--- config.mk ---
export PLATFORM = asap7
export DESIGN_NAME = vga_timing_rx
export DESIGN_NICKNAME = d
export VERILOG_FILES = /design/src/rtl/vga_timing_rx.sv
export SDC_FILE = /design/constraint.sdc
export NUM_CORES = 1
export LEC_CHECK = 0
export BUFFER_PORTS_ARGS = -buffer_cell BUFx4_ASAP7_75t_R
export CAP_MARGIN = 40
export CORE_AREA = 1 1 14 14.2
export CORNER = TC
export CTS_CLUSTER_DIAMETER = 50
export DETAILED_ROUTE_END_ITERATION = 12
export DIE_AREA = 0 0 15 15.2
export PLACE_DENSITY = 0.65
export SYNTH_ARGS = -nofsm -noshare
export SYNTH_HDL_FRONTEND = slang
export SYNTH_SLANG_ARGS = --single-unit
--- constraint.sdc ---
# times in ps, capacitances in fF
create_clock -name clock -period 605 [get_ports clock]
set_clock_uncertainty 20 [all_clocks]
set_input_delay 151.25 -clock clock [delete_from_list [all_inputs] [get_ports clock]]
set_output_delay 151.25 -clock clock [all_outputs]
set_load 10 [all_outputs]
--- src/rtl/vga_timing_rx.sv ---
// Video input receiver: recovers pixel x/y from a raw h/v sync + RGB stream,
// qualifies active pixels and declares lock once line/frame lengths match the mode.
module vga_timing_rx #(
  parameter int   H_TOTAL_WIDTH = 11,
  parameter int   V_TOTAL_WIDTH = 11,
  parameter logic POLARITY      = 1'b1,
  parameter int   H_SYNC        = 120,
  parameter int   H_BACK        = 64,
  parameter int   H_ACT         = 800,
  parameter int   H_FRONT       = 56,
  parameter int   V_SYNC        = 6,
  parameter int   V_BACK        = 23,
  parameter int   V_ACT         = 600,
  parameter int   V_FRONT       = 37,
  parameter int   LOCK_FRAMES   = 2
) (
  input  logic                     clock,
  input  logic                     aresetn,
  input  logic                     h_sync_in,
  input  logic                     v_sync_in,
  input  logic [7:0]               R_in,
  input  logic [7:0]               G_in,
  input  logic [7:0]               B_in,
  output logic [H_TOTAL_WIDTH-1:0] current_x,
  output logic [V_TOTAL_WIDTH-1:0] current_y,
  output logic                     pix_valid,
  output logic [7:0]               R_out,
  output logic [7:0]               G_out,
  output logic [7:0]               B_out,
  output logic                     frame_start,
  output logic                     locked,
  output logic                     sync_err
);

  localparam int HW = H_TOTAL_WIDTH;
  localparam int VW = V_TOTAL_WIDTH;
  localparam logic [HW-1:0] H_LAST = HW'(H_SYNC + H_BACK + H_ACT + H_FRONT - 1);
  localparam logic [HW-1:0] H_OFF  = HW'(H_SYNC + H_BACK);
  localparam logic [HW-1:0] H_END  = HW'(H_SYNC + H_BACK + H_ACT);
  localparam logic [VW-1:0] V_LAST = VW'(V_SYNC + V_BACK + V_ACT + V_FRONT - 1);
  localparam logic [VW-1:0] V_OFF  = VW'(V_SYNC + V_BACK);
  localparam logic [VW-1:0] V_END  = VW'(V_SYNC + V_BACK + V_ACT);
  localparam logic [3:0]    GOOD_LOCK = 4'(LOCK_FRAMES);

  typedef enum logic [1:0] {ST_SEARCH = 2'd0, ST_MEASURE = 2'd1, ST_LOCKED = 2'd2} state_t;

  function automatic logic [HW-1:0] sat_inc_h(input logic [HW-1:0] v);
    return (v == '1) ? v : v + HW'(1);
  endfunction

  function automatic logic [VW-1:0] sat_inc_v(input logic [VW-1:0] v);
    return (v == '1) ? v : v + VW'(1);
  endfunction

  logic          r_hs_p0, r_vs_p0, r_hs_d_p0, r_vs_d_p0;
  logic [23:0]   r_rgb_p0;
  logic [HW-1:0] r_h_cnt;
  logic [VW-1:0] r_v_cnt;
  logic          r_h_seen, r_v_seen, r_line_bad;
  state_t        r_state, w_state_nx;
  logic [3:0]    r_good, w_good_nx;
  logic          w_hs_edge, w_vs_edge, w_line_bad, w_frame_bad, w_err, w_locked, w_active;
  logic          r_vld_p1, r_fs_p1, r_err_p1;
  logic [HW-1:0] r_x_p1;
  logic [VW-1:0] r_y_p1;
  logic [23:0]   r_rgb_p1;

  // Stage 1: input capture, syncs normalised to active-high
  always_ff @(posedge clock or negedge aresetn) begin
    if (!aresetn) begin
      r_hs_p0   <= 1'b0;
      r_vs_p0   <= 1'b0;
      r_hs_d_p0 <= 1'b0;
      r_vs_d_p0 <= 1'b0;
      r_rgb_p0  <= '0;
    end else begin
      r_hs_p0   <= h_sync_in ^ ~POLARITY;
      r_vs_p0   <= v_sync_in ^ ~POLARITY;
      r_hs_d_p0 <= r_hs_p0;
      r_vs_d_p0 <= r_vs_p0;
      r_rgb_p0  <= {R_in, G_in, B_in};
    end
  end

  assign w_hs_edge = r_hs_p0 & ~r_hs_d_p0;
  assign w_vs_edge = r_vs_p0 & ~r_vs_d_p0;

  // The first edge after reset only starts measurement; it closes no interval.
  assign w_line_bad  = w_hs_edge & r_h_seen & ((r_h_cnt != H_LAST) | (r_h_cnt == '1));
  assign w_frame_bad = w_vs_edge & r_v_seen &
                       ((r_v_cnt != V_LAST) | (r_v_cnt == '1) | r_line_bad | w_line_bad);

  always_ff @(posedge clock or negedge aresetn) begin
    if (!aresetn) begin
      r_h_cnt    <= '0;
      r_v_cnt    <= '0;
      r_h_seen   <= 1'b0;
      r_v_seen   <= 1'b0;
      r_line_bad <= 1'b0;
    end else begin
      r_h_cnt <= w_hs_edge ? '0 : sat_inc_h(r_h_cnt);
      if (w_vs_edge)      r_v_cnt <= '0;
      else if (w_hs_edge) r_v_cnt <= sat_inc_v(r_v_cnt);
      if (w_hs_edge) r_h_seen <= 1'b1;
      if (w_vs_edge) r_v_seen <= 1'b1;
      // A bad line on the vs_edge cycle belongs to the frame just closed
      if (w_vs_edge)       r_line_bad <= 1'b0;
      else if (w_line_bad) r_line_bad <= 1'b1;
    end
  end

  always_comb begin
    w_state_nx = r_state;
    w_good_nx  = r_good;
    w_err      = 1'b0;
    case (r_state)
      ST_SEARCH: begin
        if (w_vs_edge) begin
          w_state_nx = ST_MEASURE;
          w_good_nx  = '0;
        end
      end
      ST_MEASURE: begin
        w_err = w_line_bad | w_frame_bad;
        if (w_frame_bad) begin
          w_good_nx = '0;
        end else if (w_vs_edge) begin
          if (r_good + 4'd1 >= GOOD_LOCK) begin
            w_state_nx = ST_LOCKED;
            w_good_nx  = '0;
          end else begin
            w_good_nx = r_good + 4'd1;
          end
        end
      end
      ST_LOCKED: begin
        w_err = w_line_bad | w_frame_bad;
        if (w_err) begin
          w_state_nx = ST_SEARCH;
          w_good_nx  = '0;
        end
      end
      default: begin
        w_state_nx = ST_SEARCH;
        w_good_nx  = '0;
      end
    endcase
  end

  always_ff @(posedge clock or negedge aresetn) begin
    if (!aresetn) begin
      r_state <= ST_SEARCH;
      r_good  <= '0;
    end else begin
      r_state <= w_state_nx;
      r_good  <= w_good_nx;
    end
  end

  assign w_locked = (r_state == ST_LOCKED);
  assign w_active = w_locked & (r_h_cnt >= H_OFF) & (r_h_cnt < H_END) &
                    (r_v_cnt >= V_OFF) & (r_v_cnt < V_END);

  // Stage 2: registered outputs, blanked outside the active window
  always_ff @(posedge clock or negedge aresetn) begin
    if (!aresetn) begin
      r_vld_p1 <= 1'b0;
      r_x_p1   <= '0;
      r_y_p1   <= '0;
      r_rgb_p1 <= '0;
      r_fs_p1  <= 1'b0;
      r_err_p1 <= 1'b0;
    end else begin
      r_vld_p1 <= w_active;
      r_x_p1   <= w_active ? r_h_cnt - H_OFF : '0;
      r_y_p1   <= w_active ? r_v_cnt - V_OFF : '0;
      r_rgb_p1 <= w_active ? r_rgb_p0 : '0;
      r_fs_p1  <= w_active & (r_h_cnt == H_OFF) & (r_v_cnt == V_OFF);
      r_err_p1 <= w_err;
    end
  end

  assign pix_valid   = r_vld_p1;
  assign current_x   = r_x_p1;
  assign current_y   = r_y_p1;
  assign R_out       = r_rgb_p1[23:16];
  assign G_out       = r_rgb_p1[15:8];
  assign B_out       = r_rgb_p1[7:0];
  assign frame_start = r_fs_p1;
  assign locked      = w_locked;
  assign sync_err    = r_err_p1;

endmodule

# After elaboration in Yosys (flattened, before gate mapping)
# Index checks and enable logic that the tools add are counted.
# word_totals
ff_bits,108
input_bits,28
output_inout_bits,50
elab_cells,93
# op_classes
addsub,5
n_lt_le_gt_ge,5
eq_ne,16
mux,23
bitwise,19
n_reduce_logical,7
# ops
operator,count
two-way mux 11 bit,7
two-way mux 24 bit,1
"adder 11 x 1 -> 11 bit, second input constant",2
"== test 11 bit, second input constant",2
"less-than comparator 11 x 10 -> 1 bit, second input constant",2
two-way mux 4 bit,5
bitwise AND 1 bit,12
"inequality test 2 bit, second input constant",6
case mux 4 bit (3 select lines),1
"== test 11 x 5 -> 1 bit, second input constant",1
"== test 11 x 8 -> 1 bit, second input constant",1
"greater-or-equal comparator 11 x 5 -> 1 bit, second input constant",1
"greater-or-equal comparator 11 x 8 -> 1 bit, second input constant",1
"inequality test 11 x 10 -> 1 bit, second input constant",1
"inequality test 11 bit, second input constant",1
"subtractor 11 x 5 -> 11 bit, second input constant",1
"subtractor 11 x 8 -> 11 bit, second input constant",1
two-way mux 2 bit,5
case mux 2 bit (3 select lines),1
OR 1 bit,5
AND reduction 5 bit,1
"adder 4 x 1 -> 4 bit, second input constant",1
"greater-or-equal comparator 4 x 2 -> 1 bit, second input constant",1
nonzero test 2 bit,2
other kinds (10),13

# Longest topological paths before layout
# Gate-level depths: netlist of the first run.
# depth
word_depth,9
mapped_depth,8
ltp_nobuf,6

# Worst setup path before layout of the first run
# OpenSTA, ideal clock, no wires.
# synth_path
kind,reg2reg
startpoint,reg r_v_cnt[0]
endpoint,reg r_fs_p1 (netlist: frame_start)
setup_ps,22.2
t_arrival_ps,290.7
required_ps,562.8
setup_slack_ps,272.2
path_stages_with_launch,8
n_path_buf,1
synth_period_minus_slack_ps,332.8
path_cell_list,DFFASRHQNx1 -> AOI211x1 -> AO211x2 -> AND4x1 -> BUFx6f -> NAND2x2 -> INVx8 -> AND5x2
# synth_between
elab_chain_cells,5
word_cells_on_any_way,7
cone_classes,order compare (2); eq/ne (1); bitwise (4)
# synth_lines
item,line_no,rtl
"start, declared",58,logic [VW-1:0] r_v_cnt;
"start signal, assigned",103,else if (w_hs_edge) r_v_cnt <= sat_inc_v(r_v_cnt);
greater-or-equal comparator 11 x 5 -> 1 bit,162,(r_v_cnt >= V_OFF) & (r_v_cnt < V_END);
bitwise AND 1 bit,161,assign w_active = w_locked & (r_h_cnt >= H_OFF) & (r_h_cnt < H_END) &
bitwise AND 1 bit (*),162,
net w_active,62,"logic w_hs_edge, w_vs_edge, w_line_bad, w_frame_bad, w_err, w_locked, w_active;"
bitwise AND 1 bit (*) (2 in series),178,r_fs_p1 <= w_active & (r_h_cnt == H_OFF) & (r_v_cnt == V_OFF);
"end signal, assigned",178,
"end, declared",63,"logic r_vld_p1, r_fs_p1, r_err_p1;"
# The timed path passes the listed nets; every way through them passes the cells marked *.
# A chain may end at the register's enable or synchronous reset.

# Worst setup path after layout of the first run
# layout_path
startpoint,reg r_v_cnt[6]
endpoint,reg r_rgb_p1[17]
# layout_between
elab_chain_cells,4
word_cells_on_any_way,5
cone_classes,order compare (2); mux (1); bitwise (2)
# layout_lines
item,line_no,rtl
greater-or-equal comparator 11 x 5 -> 1 bit,162,
bitwise AND 1 bit,161,
bitwise AND 1 bit (*),162,
two-way mux 24 bit (*),177,r_rgb_p1 <= w_active ? r_rgb_p0 : '0;
"end signal, assigned",177,
"end, declared",66,logic [23:0] r_rgb_p1;
# Mark *: on every way between the ends. The rest lies on a longest branch, timed or not.

==> results.ini, run 1 <==
[timing]
finalCritPeriodShare_pct = 72.7
hold_violations = 0
final_max_slew_viol_count = 0
max_clock_freq_mhz = 2270
timing.slew.headroom_pct = 46.8
final.setup.tns_ps = 0
worst_pin_slew_ps = 170
period_needed_ps = 440
rsz0062_at_grt = false
finalSetupViolCount = 0

[grt]
overflow = 0
grt_max_degree = 61
grt_use_total_pct = 6.13
grt_pass1_vias = 3701
grt_pass1_wl_um = 1790

[clock_tree]
cts_tree = done
clk_path_buf_depth = 2
ctsResizeCount = 0
path_clk_slew_ps = 31
cts_hold_buf = 0
cts-root-buf = BUFx4
htreeDepth = 3
cts_made_buffers = 9
clock_latency_ps = 68
cts_setup_buffers = 0
clkSinkCount = 103

[worst_hold_path]
hold_depth = 1
min_path_type = reg -> reg
worstHoldStart = r_vs_p0

[critical_path]
end_kind = register
path_class = reg -> reg
crit_start = r_v_cnt[6]
rr_worst_depth = 6
r2r_slack_ps = 165
reg2reg_from = r_v_cnt[6]
cp_max_fo = 24
crit_required_ps = 645
cp-start-kind = register
cp.arrival_ps = 481

[routing]
vias_per_cell = 5.91
wl_m4_um = 91
drt-m2-wl_um = 415
postRouteWirelength_um = 1100
drc = 0
dr.pass1.iters = 3
m3WireLength_um = 546
first_iter_violations = 100
via_count = 3890
antenna_left = 0
post_drt_wl_per_cell_um = 1.67

[yosys]
synthArstFlopShare_pct = 100
postSynthCellCount = 387
synth_most_common_cell = DFFASRHQNx1
ys_top_cells_by_area = DFFASRHQNx1, INVx1, NOR2x2, AND3x1, XNOR2x2
synth_area_per_cell_um2 = 0.170
synth_cell_type_count = 39
synth_top_area_share_pct = 59.2
yosys_warnings = 1
ys_ff_latch = 103
syn_area_um2 = 65.9
synth.largest_area_cell = DFFASRHQNx1
synthTopCellsByCount = DFFASRHQNx1, INVx1, AND3x1
synth_flop_cell = DFFASRHQNx1
yosysSeqAreaShare_pct = 59.2

[layout]
multi_input_area_um2 = 21.4
diodes = 0
nFillCells = 807
final_area_um2 = 81.6
drive_above_1_share_pct = 29.9
regArea_um2 = 39.0
design.final.nets = 585
area_growth_pct = 23.7

[floorplan]
fp.dieArea_um2 = 228
pin_count = 78
num_rows = 48
start_util_pct = 39.3
die_w_um = 15
core_um2 = 168
dieHeight_um = 15.2

[placement]
gp_congestion = 0.547
placed_area_um2 = 78.9
hpwl_um = 837
portBuffers = 75

[pwr]
power.static_leakage_uw = 0.0577
vdd_drop_max_mv = 1.23
intPower_uw = 192
powerDensity_nw_per_um2 = 3630
swShare_pct = 35.1
p_comb_share_pct = 11.6
pwr-share-seq_pct = 49.0
switchingPower_uw = 104
clkPwrFrac_pct = 39.4
power_uw = 296

[status]
status = completed

[run]
maxCapViolations = 0

## metal layers
metal	part of all wire, %	track usage, %
M2	38	13.7
M3	50	12.0
M4	8.3	1.96
M5	3.8	2.39
M6	0	0
M7	0	0
## power by group through the flow
stage | combinational, uW | clock [uW] | sequential, uW
2_1_floorplan | 28.8 | 0 | 146
3_3_place_gp | 33.7 | 0 | 149
3_5_place_dp | 34.0 | 0 | 149
4_1_cts | 34.1 | 120 | 145
5_1_grt | 36.2 | 125 | 146
6_report | 34.3 | 117 | 145
## sequential cells by signal, indices dropped and copies added, names as in the netlist, 2 cells and up
name       cells
r_rgb_p0      24
r_rgb_p1      24
r_h_cnt       11
r_v_cnt       11
current_x     10
current_y     10
r_state        2
## final cells by class
type / instances / area share, %
Tie cell: 105 / 5.63
Timing Repair Buffer: 77 / 9.67
Sequential cell: 103 / 47.9
Tap cell: 96 / 3.43
Clock buffer: 10 / 1.38
Inverter: 71 / 3.93
Multi-Input combinational cell: 190 / 26.2
Clock inverter: 6 / 1.89
## critical path, cell delays in order (launching register included)
cell,delay [ps]
DFFASRHQNx1,93
OR4x1,69
AND3x1,29
AO21x1,46
NAND2x2,46
BUFx3,83
NOR2x2,24
## through the flow
stage / util [%] / worst slack, ps / cells / hold WS, ps
CTS: 48.6 / 173 / 658 / 32.0
finish: 48.6 / 165 / 658 / 31.0
global placement: 47.0 / 185 / 642 / 33.6
detailed placement: 47.0 / 179 / 642 / 34.7
global route: 48.6 / 161 / 658 / 32.4
floorplan: - / 272 / 490 / 33.0
## final timing paths
| kind | to |
|---|---|
| setup / recovery | r_rgb_p1[17] |
| hold / removal | r_vs_d_p0 |
| setup reg to reg | r_rgb_p1[17] |
| hold reg to reg | r_vs_d_p0 |
| max in group asynchronous | current_y[4] |
| min in group asynchronous | r_vs_p0 |
## cells by family after synthesis
group	Yosys count	synth area share (%)
buf+inv	92	8.25
compound gates	38	7.19
flops	103	59.2
xor+xnor	15	3.65
simple gates	137	21.6
other cells	2	0.133
## cells in the final DEF (no fill, tap or decap), types with 12 or more instances in the layout
cell,netlist,layout
AND3x1,28,28
XNOR2x2,14,14
NOR2x2,20,20
AND2x2,15,15
BUFx4,1,84
NOR2x1,17,17
OR3x1,13,13
DFFASRHQNx1,103,103
INVx1,70,70
TIEHIx1,1,103
NAND2x1,12,12
Power figures use the tool's default switching activity.
==> inputs of run 2 (changes only) <==
--- a/config.mk
+++ b/config.mk
@@ -12,7 +12,7 @@
 export CTS_CLUSTER_DIAMETER = 50
 export DETAILED_ROUTE_END_ITERATION = 12
 export DIE_AREA = 0 0 15 15.2
-export PLACE_DENSITY = 0.65
+export PLACE_DENSITY = 0.67
 export SYNTH_ARGS = -nofsm -noshare
 export SYNTH_HDL_FRONTEND = slang
 export SYNTH_SLANG_ARGS = --single-unit
==> constraint.sdc (replaced) <==
# times in ps, capacitances in fF
create_clock -name clock -period 394 [get_ports clock]
set_clock_uncertainty 20 [all_clocks]
set_input_delay 98.5 -clock clock [delete_from_list [all_inputs] [get_ports clock]]
set_output_delay 98.5 -clock clock [all_outputs]
set_load 10 [all_outputs]
==> run 2 against run 1 <==
Global-route usage is essentially flat; total power is 49% higher; combinational power grew 69%; sequential power up 52%; final area up 0.66%; worst setup slack worse by 130 ps; die area unchanged; clock power up 39%; critical path type is now reg -> out; critical endpoint is now locked.
==> results.ini, run 2 (synthesized netlist as in run 1, its figures left out) <==
[floorplan]
die_w_um = 15  ; unchanged
num_rows = 48  ; unchanged
pin_count = 78  ; unchanged
start_util_pct = 39.3  ; unchanged
core_um2 = 168  ; unchanged
dieHeight_um = 15.2  ; unchanged
fp.dieArea_um2 = 228  ; unchanged

[routing]
wl_m4_um = 89  ; -2.2%
dr.pass1.iters = 3  ; unchanged
first_iter_violations = 160  ; +60%
via_count = 3838  ; -1.3%
top_layer_used = M5
post_drt_wl_per_cell_um = 1.60  ; -4.0%
drt-m2-wl_um = 402  ; -3.1%
postRouteWirelength_um = 1070  ; -2.3%
drc = 0  ; unchanged
antenna_left = 0  ; unchanged
m3WireLength_um = 540  ; -1.1%
vias_per_cell = 5.73  ; -3.1%

[grt]
grt_use_total_pct = 6.11  ; -0.019 points
overflow = 0  ; unchanged
grt_pass1_wl_um = 1800  ; +0.22%
grt_max_degree = 49  ; -20%
grt_pass1_vias = 3774  ; +2.0%

[timing]
finalSetupViolCount = 0  ; unchanged
final_max_slew_viol_count = 0  ; unchanged
hold_violations = 0  ; unchanged
max_clock_freq_mhz = 2800
final.setup.tns_ps = 0  ; unchanged
worst_pin_slew_ps = 126  ; -44.3 ps
period_needed_ps = 358
rsz0062_at_grt = false
finalCritPeriodShare_pct = 90.8
timing.slew.headroom_pct = 60.7  ; +14 points

[pwr]
powerDensity_nw_per_um2 = 5370  ; +48%
power.static_leakage_uw = 0.0599  ; +3.8%
switchingPower_uw = 154  ; +48%
swShare_pct = 34.9  ; -0.30 points
intPower_uw = 287  ; +50%
vdd_drop_max_mv = 1.98  ; +60%
clkPwrFrac_pct = 37.0  ; -2.4 points
pwr-share-seq_pct = 49.8  ; +0.8 points
p_comb_share_pct = 13.2  ; +1.6 points

[placement]
gp_congestion = 0.538  ; -1.5%
portBuffers = 75  ; unchanged
hpwl_um = 831  ; -0.66%
dp.cells = 654  ; +1.9%
placed_area_um2 = 80.1  ; +1.5%

[layout]
area_growth_pct = 24.5
layout.cells.non_filler = 670  ; +1.8%
design.final.nets = 597  ; +2.1%
final_cell_mix = DFFASRHQNx1, TIEHIx1, BUFx4
largestRegisters = r_rgb_p0 x24, r_rgb_p1 x24
final_area_um2 = 82.1  ; +0.66%
diodes = 0  ; unchanged
drive_above_1_share_pct = 31.4  ; +1.5 points

[critical_path]
cp-start-kind = register
crit_start = r_state[1]
end_kind = output pin
path_class = reg -> out
cp.arrival_ps = 239  ; -241 ps
crit_required_ps = 276  ; -370 ps
cp_max_fo = 5  ; -79%
reg2reg_from = r_v_cnt[6]

[clock_tree]
htreeDepth = 3  ; unchanged
ctsResizeCount = 0  ; unchanged
cts_setup_buffers = 0  ; unchanged
cts_tree = done
clkSinkCount = 103  ; unchanged
clock_latency_ps = 68  ; about the same
path_clk_slew_ps = 32  ; about the same
cts_hold_buf = 0  ; unchanged
cts_made_buffers = 9  ; unchanged
cts-root-buf = BUFx4
clk_path_buf_depth = 2  ; unchanged

[worst_hold_path]
worstHoldStart = h_sync_in
min_path_type = in -> reg

[status]
status = completed

[run]
maxCapViolations = 0  ; unchanged

==> run 2: changes by cell type in the layout (fill, tap and decap cells not counted), sizes merged <==
cell,change
BUF,+12
INV,+2
CKINVDC,-2
==> run 2: final timing paths <==
| kind | to | cells past startpoint | slack [ps] |
|---|---|---|---|
| max in group asynchronous | r_rgb_p0[17] | 2 | 237 |
| hold / removal | r_hs_p0 | 1 | 14 |
| setup reg to reg | r_rgb_p1[2] | 6 | 48 |
| min in group asynchronous | r_vs_p0 | 1 | 27 |
| hold reg to reg | r_rgb_p1[17] | 1 | 32 |
| setup / recovery | locked | 3 | 36 |
==> run 2: final cells by class <==
class	instances	area, um2
Sequential cell	103	39.0
Fill cell	784	85.9
Tie cell	105	4.59
Inverter	71	3.21
Clock inverter	6	1.05
Timing Repair Buffer	89	9.05
Multi-Input combinational cell	190	21.4
Clock buffer	10	0.991
Tap cell	96	2.80
==> run 2: critical path: stages, from the launching register on <==
cell	delay (ps)
DFFASRHQNx1	79
INVx1	29
AND2x2	28
BUFx4	35
==> run 2: stage by stage <==
| stage | power (uW) | hold WS (ps) | utilization, % | worst slack [ps] |
|---|---|---|---|---|
| 2_1_floorplan | 268 | 33.0 | - | 61.2 |
| 6_report | 441 | 13.5 | 48.9 | 36.3 |
| 5_1_grt | 459 | 6.72 | 48.9 | 27.0 |
| 3_5_place_dp | 284 | 33.8 | 47.7 | 48.6 |
| 3_3_place_gp | 284 | 33.3 | 47.7 | 53.9 |
| 4_1_cts | 445 | 11.5 | 48.9 | 34.5 |
==> run 2: per-layer routing <==
metal	vias to the layer above	GRT usage, %
M7	-	0
M6	0	0
M5	0	1.92
M4	39	2.46
M3	189	12.3
M2	2126	13.3
M1	1484	-
==> run 2: power by group through the flow <==
| stage | clock network [uW] | logic [uW] | registers, uW |
|---|---|---|---|
| finish | 163 | 58.0 | 220 |
| global route | 177 | 61.3 | 220 |
| CTS | 168 | 57.9 | 220 |
| detailed placement | 0 | 57.7 | 226 |
| global placement | 0 | 57.1 | 227 |
| floorplan | 0 | 44.2 | 224 |
